$ cat config.mk
export PLATFORM = asap7
export DESIGN_NAME = func_scheduler
export DESIGN_NICKNAME = d
export VERILOG_FILES = /design/src/rtl/func_scheduler_pkg.sv /design/src/rtl/func_scheduler_rr_arbiter.sv /design/src/rtl/func_scheduler.sv
export SDC_FILE = /design/constraint.sdc
export NUM_CORES = 1
export LEC_CHECK = 0
export BUFFER_PORTS_ARGS = -buffer_cell BUFx2_ASAP7_75t_R
export CAP_MARGIN = 20
export CORE_UTILIZATION = 53
export CORNER = TC
export DETAILED_ROUTE_END_ITERATION = 8
export PLACE_DENSITY = 0.82
export SYNTH_ARGS = -nofsm -noshare
export SYNTH_HDL_FRONTEND = slang
export SYNTH_SLANG_ARGS = --single-unit
$ cat constraint.sdc
# times in ps, capacitances in fF
create_clock -name i_clk -period 555 [get_ports i_clk]
set_clock_uncertainty 5 [all_clocks]
set_input_delay 27.75 -clock i_clk [delete_from_list [all_inputs] [get_ports i_clk]]
set_output_delay 27.75 -clock i_clk [all_outputs]
set_load 5 [all_outputs]
$ cat src/rtl/func_scheduler_pkg.sv
// ============================================================================
// Module : func_scheduler_pkg
// Brief  : Shared FSM state encoding, response record and default width.
// Rev    : 1.0 - initial release
// ============================================================================
`default_nettype none

package func_scheduler_pkg;

  localparam int DEF_WIDTH = 10;
  localparam int MAX_ID_W  = 3;

  typedef enum logic [1:0] {
    ST_IDLE = 2'd0,
    ST_X    = 2'd1,
    ST_Y    = 2'd2,
    ST_Z    = 2'd3
  } state_e;

  // Response record at the default width; id is sized for the largest N_REQ (8).
  typedef struct packed {
    logic [MAX_ID_W-1:0]  id;
    logic [DEF_WIDTH-1:0] ret;
    logic [DEF_WIDTH-1:0] b;
    logic [DEF_WIDTH-1:0] c;
  } rsp_t;

endpackage

`default_nettype wire

$ cat src/rtl/func_scheduler_rr_arbiter.sv
// ============================================================================
// Module : rr_arbiter
// Brief  : Combinational round-robin arbiter; search starts at ptr, one-hot out.
// Rev    : 1.0 - initial release
// ============================================================================
`default_nettype none

module rr_arbiter #(
  parameter int N = 2
) (
  input  logic [N-1:0]         req,
  input  logic [$clog2(N)-1:0] ptr,
  output logic [N-1:0]         grant
);

  logic w_found;
  int   w_idx;

  always_comb begin
    grant   = '0;
    w_found = 1'b0;
    w_idx   = 0;
    for (int i = 0; i < N; i++) begin
      w_idx = int'(ptr) + i;
      if (w_idx >= N) w_idx = w_idx - N;
      if (!w_found && req[w_idx]) begin
        grant[w_idx] = 1'b1;
        w_found      = 1'b1;
      end
    end
  end

endmodule

`default_nettype wire

$ cat src/rtl/func_scheduler.sv
// ============================================================================
// Module : func_scheduler
// Brief  : Round-robin scheduler feeding a 3-step function unit (b, ret, c).
//          Optional grant counter enabled by macro FUNC_SCHEDULER_STATS_EN.
// Rev    : 1.0 - initial release
// ============================================================================
`default_nettype none

module func_scheduler
  import func_scheduler_pkg::*;
#(
  parameter int WIDTH = DEF_WIDTH,
  parameter int N_REQ = 2
) (
  input  logic                       i_clk,
  input  logic                       i_rst,
  input  logic [N_REQ-1:0]           i_req_valid,
  output logic [N_REQ-1:0]           o_req_ready,
  input  logic [N_REQ*WIDTH-1:0]     i_req_a,
  input  logic [N_REQ*32-1:0]        i_req_d,
  output logic                       o_rsp_valid,
  input  logic                       i_rsp_ready,
  output logic [$clog2(N_REQ)-1:0]   o_rsp_id,
  output logic [WIDTH-1:0]           o_rsp_ret,
  output logic [WIDTH-1:0]           o_rsp_b,
  output logic [WIDTH-1:0]           o_rsp_c,
`ifdef FUNC_SCHEDULER_STATS_EN
  output logic [15:0]                o_grant_count,
`endif
  output logic                       o_busy
);

  localparam int IDW = $clog2(N_REQ);

  state_e           state_q, state_d;
  logic [IDW-1:0]   p_q, p_d;
  logic [IDW-1:0]   id_q, id_d;
  logic [WIDTH-1:0] a_q, a_d;
  logic [WIDTH-1:0] d_q, d_d;
  logic [WIDTH-1:0] ret_q, ret_d;
  logic [WIDTH-1:0] b_q, b_d;
  logic [WIDTH-1:0] c_q, c_d;

  logic [N_REQ-1:0] w_grant;
  logic [IDW-1:0]   w_win;
  logic             w_take;

  rr_arbiter #(.N(N_REQ)) u_arb (
    .req   (i_req_valid),
    .ptr   (p_q),
    .grant (w_grant)
  );

  always_comb begin
    w_win = '0;
    for (int k = 0; k < N_REQ; k++) begin
      if (w_grant[k]) w_win = IDW'(k);
    end
  end

  assign w_take = (state_q == ST_IDLE) && (|i_req_valid);

  always_comb begin
    state_d     = state_q;
    p_d         = p_q;
    id_d        = id_q;
    a_d         = a_q;
    d_d         = d_q;
    ret_d       = ret_q;
    b_d         = b_q;
    c_d         = c_q;
    o_req_ready = '0;
    unique case (state_q)
      ST_IDLE: begin
        if (w_take) begin
          o_req_ready = i_rst ? '0 : w_grant;
          id_d        = w_win;
          a_d         = i_req_a[int'(w_win)*WIDTH +: WIDTH];
          // Only the low WIDTH bits of d can influence a result taken mod 2^WIDTH.
          d_d         = WIDTH'(i_req_d[int'(w_win)*32 +: 32]);
          p_d         = (int'(w_win) == N_REQ-1) ? '0 : w_win + 1'b1;
          state_d     = ST_X;
        end
      end
      ST_X: begin
        b_d     = a_q + WIDTH'(1) + d_q;
        state_d = ST_Y;
      end
      ST_Y: begin
        ret_d   = a_q + WIDTH'(2);
        c_d     = a_q;
        state_d = ST_Z;
      end
      ST_Z: begin
        if (i_rsp_ready) state_d = ST_IDLE;
      end
      default: state_d = ST_IDLE;
    endcase
  end

  always_ff @(posedge i_clk) begin
    if (i_rst) begin
      state_q <= ST_IDLE;
      p_q     <= '0;
      id_q    <= '0;
      a_q     <= '0;
      d_q     <= '0;
      ret_q   <= '0;
      b_q     <= '0;
      c_q     <= '0;
    end else begin
      state_q <= state_d;
      p_q     <= p_d;
      id_q    <= id_d;
      a_q     <= a_d;
      d_q     <= d_d;
      ret_q   <= ret_d;
      b_q     <= b_d;
      c_q     <= c_d;
    end
  end

  assign o_rsp_valid = (state_q == ST_Z);
  assign o_busy      = (state_q != ST_IDLE);
  assign o_rsp_id    = id_q;
  assign o_rsp_ret   = ret_q;
  assign o_rsp_b     = b_q;
  assign o_rsp_c     = c_q;

`ifdef FUNC_SCHEDULER_STATS_EN
  logic [15:0] grant_cnt_q;

  always_ff @(posedge i_clk) begin
    if (i_rst) begin
      grant_cnt_q <= '0;
    end else if (w_take && (grant_cnt_q != 16'hFFFF)) begin
      grant_cnt_q <= grant_cnt_q + 16'd1;
    end
  end

  assign o_grant_count = grant_cnt_q;
`endif

endmodule

`default_nettype wire
==> impl_metrics.tcl <==
set metrics [dict create \
    status "completed" \
    wl_um 870 \
    crit_fanout 18 \
    synth_area_um2 43.2 \
    cts_tree "built" \
    cp_common_cell "AND2x2" \
    post-route-util_pct 66.9 \
    cp_slowest_cell "DFFHQNx1" \
    io_pins 124 \
    irDropWorstVdd_mv 1.61 \
    crit_chain "AND2x2 -> OA211x2 -> AND2x2 -> BUFx2" \
    timing.final.crit_period_ps 370 \
    route.m3.wl_um 422 \
    p_leak_nw 47.0 \
    slew_violations 0 \
    synth_ff_type "DFFHQNx1" \
    fillCellCount 425 \
    std_cell_rows 33 \
    async_reset_ff_share_pct 0 \
    synth_nets 429 \
    vias 3407 \
    die_w_um 11.0 \
    antenna_cells 0 \
    m4_length_um 90 \
    layout_commonest_cell "BUFx2" \
    worstHoldStart "i_req_d[2]" \
    dp_hpwl_um 615 \
    final_cell_mix "BUFx2 (142), DFFHQNx1 (53), INVx1 (44)" \
    drt-vias-per-instance 6.54 \
    worstMarginPinSlew_ps 270 \
    worstSetupStartpoint "state_q[0]" \
    initial_utilization_pct 54.1 \
    core-area_um2 79.9 \
    avgSynthCellArea_um2 0.127 \
    cp.required_ps 522 \
    h-tree-depth 2 \
    grt_use_total_pct 8.58 \
    yosys.area.top_type_share_pct 35.8 \
    r2r_slack_ps 222 \
    root_buffer "BUFx2" \
    finalHoldViolations 0 \
    ys_seq_elements 53 \
    dr.pass1.iters 4 \
    setup.worst_path.class "flop to output pin" \
    grt-ovfl-total 0 \
    hold_class "primary input to flop" \
    ys_top_cells_by_area "DFFHQNx1 (36%), NOR2x1 (6.1%), OA211x2 (5.7%)" \
    area_growth_pct 23.8 \
    cp.arrival_ps 337 \
    finalCritPeriodShare_pct 66.7 \
    r2r-start "a_q[1]" \
    cts.sinks 53 \
    max_cap_viol_count 0 \
    worst_path_largest_cell_delay_ps 97 \
    cts_buffer_depth 2 \
    ys_types 33 \
    grt_max_degree 45 \
    yosys.area.top_type "DFFHQNx1" \
    hold_ws_ps 5.97 \
    critPathBufInv 1 \
    clk_pin_slew_ps 50 \
    antenna_left 0 \
    ys_warn_count 1 \
    place_congestion 0.606 \
    seq_area_frac_synth_pct 35.8 \
    fmax_ghz 2.70 \
    postSynthCellCount 339 \
    rsz0062_at_grt "no" \
    die_area_um2 122 \
    m2Wirelength_um 314 \
    setup-tns-final_ps 0 \
    finalPower_uw 291 \
    crit_path_end_kind "output pin" \
    setup_violations 0 \
    drtIter0Drc 114 \
    wl_per_cell_um 1.67 \
    slew_headroom_pct 15.5 \
    layout-drive-gt1-share_pct 49.2 \
    first_global_vias 3197 \
    finalNetCount 544 \
    post_cts.repair.setup_buffers 0 \
    clk_latency_ps 59 \
    numCtsBuffers 5 \
    cellPowerDensity_nw_per_um2 5440 \
    start_kind "flop" \
    die_y_um 11.0 \
    numPortBuffers 79 \
    grt_pass1_wl_um 1400 \
    cpLargestDelayFamily "flip-flops" \
    drc_errors 0 \
]
## stage by stage
step / cells / instance area [um2] / worst slack, ps
3_3_place_gp: 456 / 48.5 / 227
3_5_place_dp: 456 / 48.5 / 226
5_1_grt: 521 / 53.4 / 172
2_1_floorplan: 339 / 43.2 / 259
6_report: 521 / 53.4 / 185
4_1_cts: 514 / 52.9 / 187
## cell usage after synthesis (all sizes together) (6+ instances only)
master / number
DFFHQN: 53
INV: 44
NOR2: 30
BUF: 28
AO21: 22
OA211: 21
OA21: 18
AO22: 17
NAND2: 17
AND2: 14
OR3: 10
XNOR2: 9
XOR2: 9
AND3: 8
AO221: 6
## logic make-up after synthesis
kind of cell	Yosys count	share of synthesized area (%)
AOI/OAI and AO/OA	101	27.2
buffers and inverters	72	9.86
and+or+nand+nor	90	18.8
DFF	53	35.8
xor gates and xnor gates	18	6.72
adders and majority gates	5	1.69
## cell type report
type                    count  area (um2)  share of cell area (%)
repair buffers            136        9.91                    18.6
multi-input cells         214        23.5                    43.9
inverters                  44        1.92                    3.60
well taps                  66        1.92                    3.60
clock inverters             1       0.117                   0.218
flip-flops and latches     53        15.5                    28.9
clock buffers               7       0.642                    1.20
## sequential cells by signal, indices dropped and copies added, names as in the netlist
signal and count:
a_q 10, d_q 10, o_rsp_b 10, o_rsp_ret 10, o_rsp_c 9, state_q 2, o_rsp_id 1, p_q 1
## routing by layer
metal / up-vias / GRT usage (%) / share of wire [%]
M1: 1367 / - / -
M2: 1786 / 18.4 / 36
M3: 207 / 17.1 / 49
M4: 47 / 3.32 / 10
M5: 0 / 3.00 / 4.8
M6: 0 / 0 / 0
M7: - / 0 / 0
## power breakdown
| group | switching, mW | total (mW) | internal, mW |
|---|---|---|---|
| logic | 0.0453 | 0.0926 | 0.0473 |
| registers | 0.0141 | 0.142 | 0.128 |
| clock network | 0.0362 | 0.0561 | 0.0199 |
| total | 0.0956 | 0.291 | 0.195 |
## what timing repair did
| action | in CTS | in global routing |
|---|---|---|
| resized for setup | 0 | 0 |
| endpoints found under the hold margin | 23 | 7 |
| hold buffers | 50 | 7 |
| endpoints found under the setup margin | 0 | 0 |
## final timing paths
check                         to  depth (start not counted)
hold reg to reg         o_rsp_id                          1
setup reg to reg      o_rsp_b[6]                          7
setup / recovery  o_req_ready[0]                          4
hold / removal            d_q[2]                          3
## tightest hold or removal path: cells and delay by family
family / cells / cell delay (ps)
AOI/OAI and AO/OA: 2 / 46
buffers and inverters: 1 / 15
Note: power is estimated with default switching activity, not from simulation.
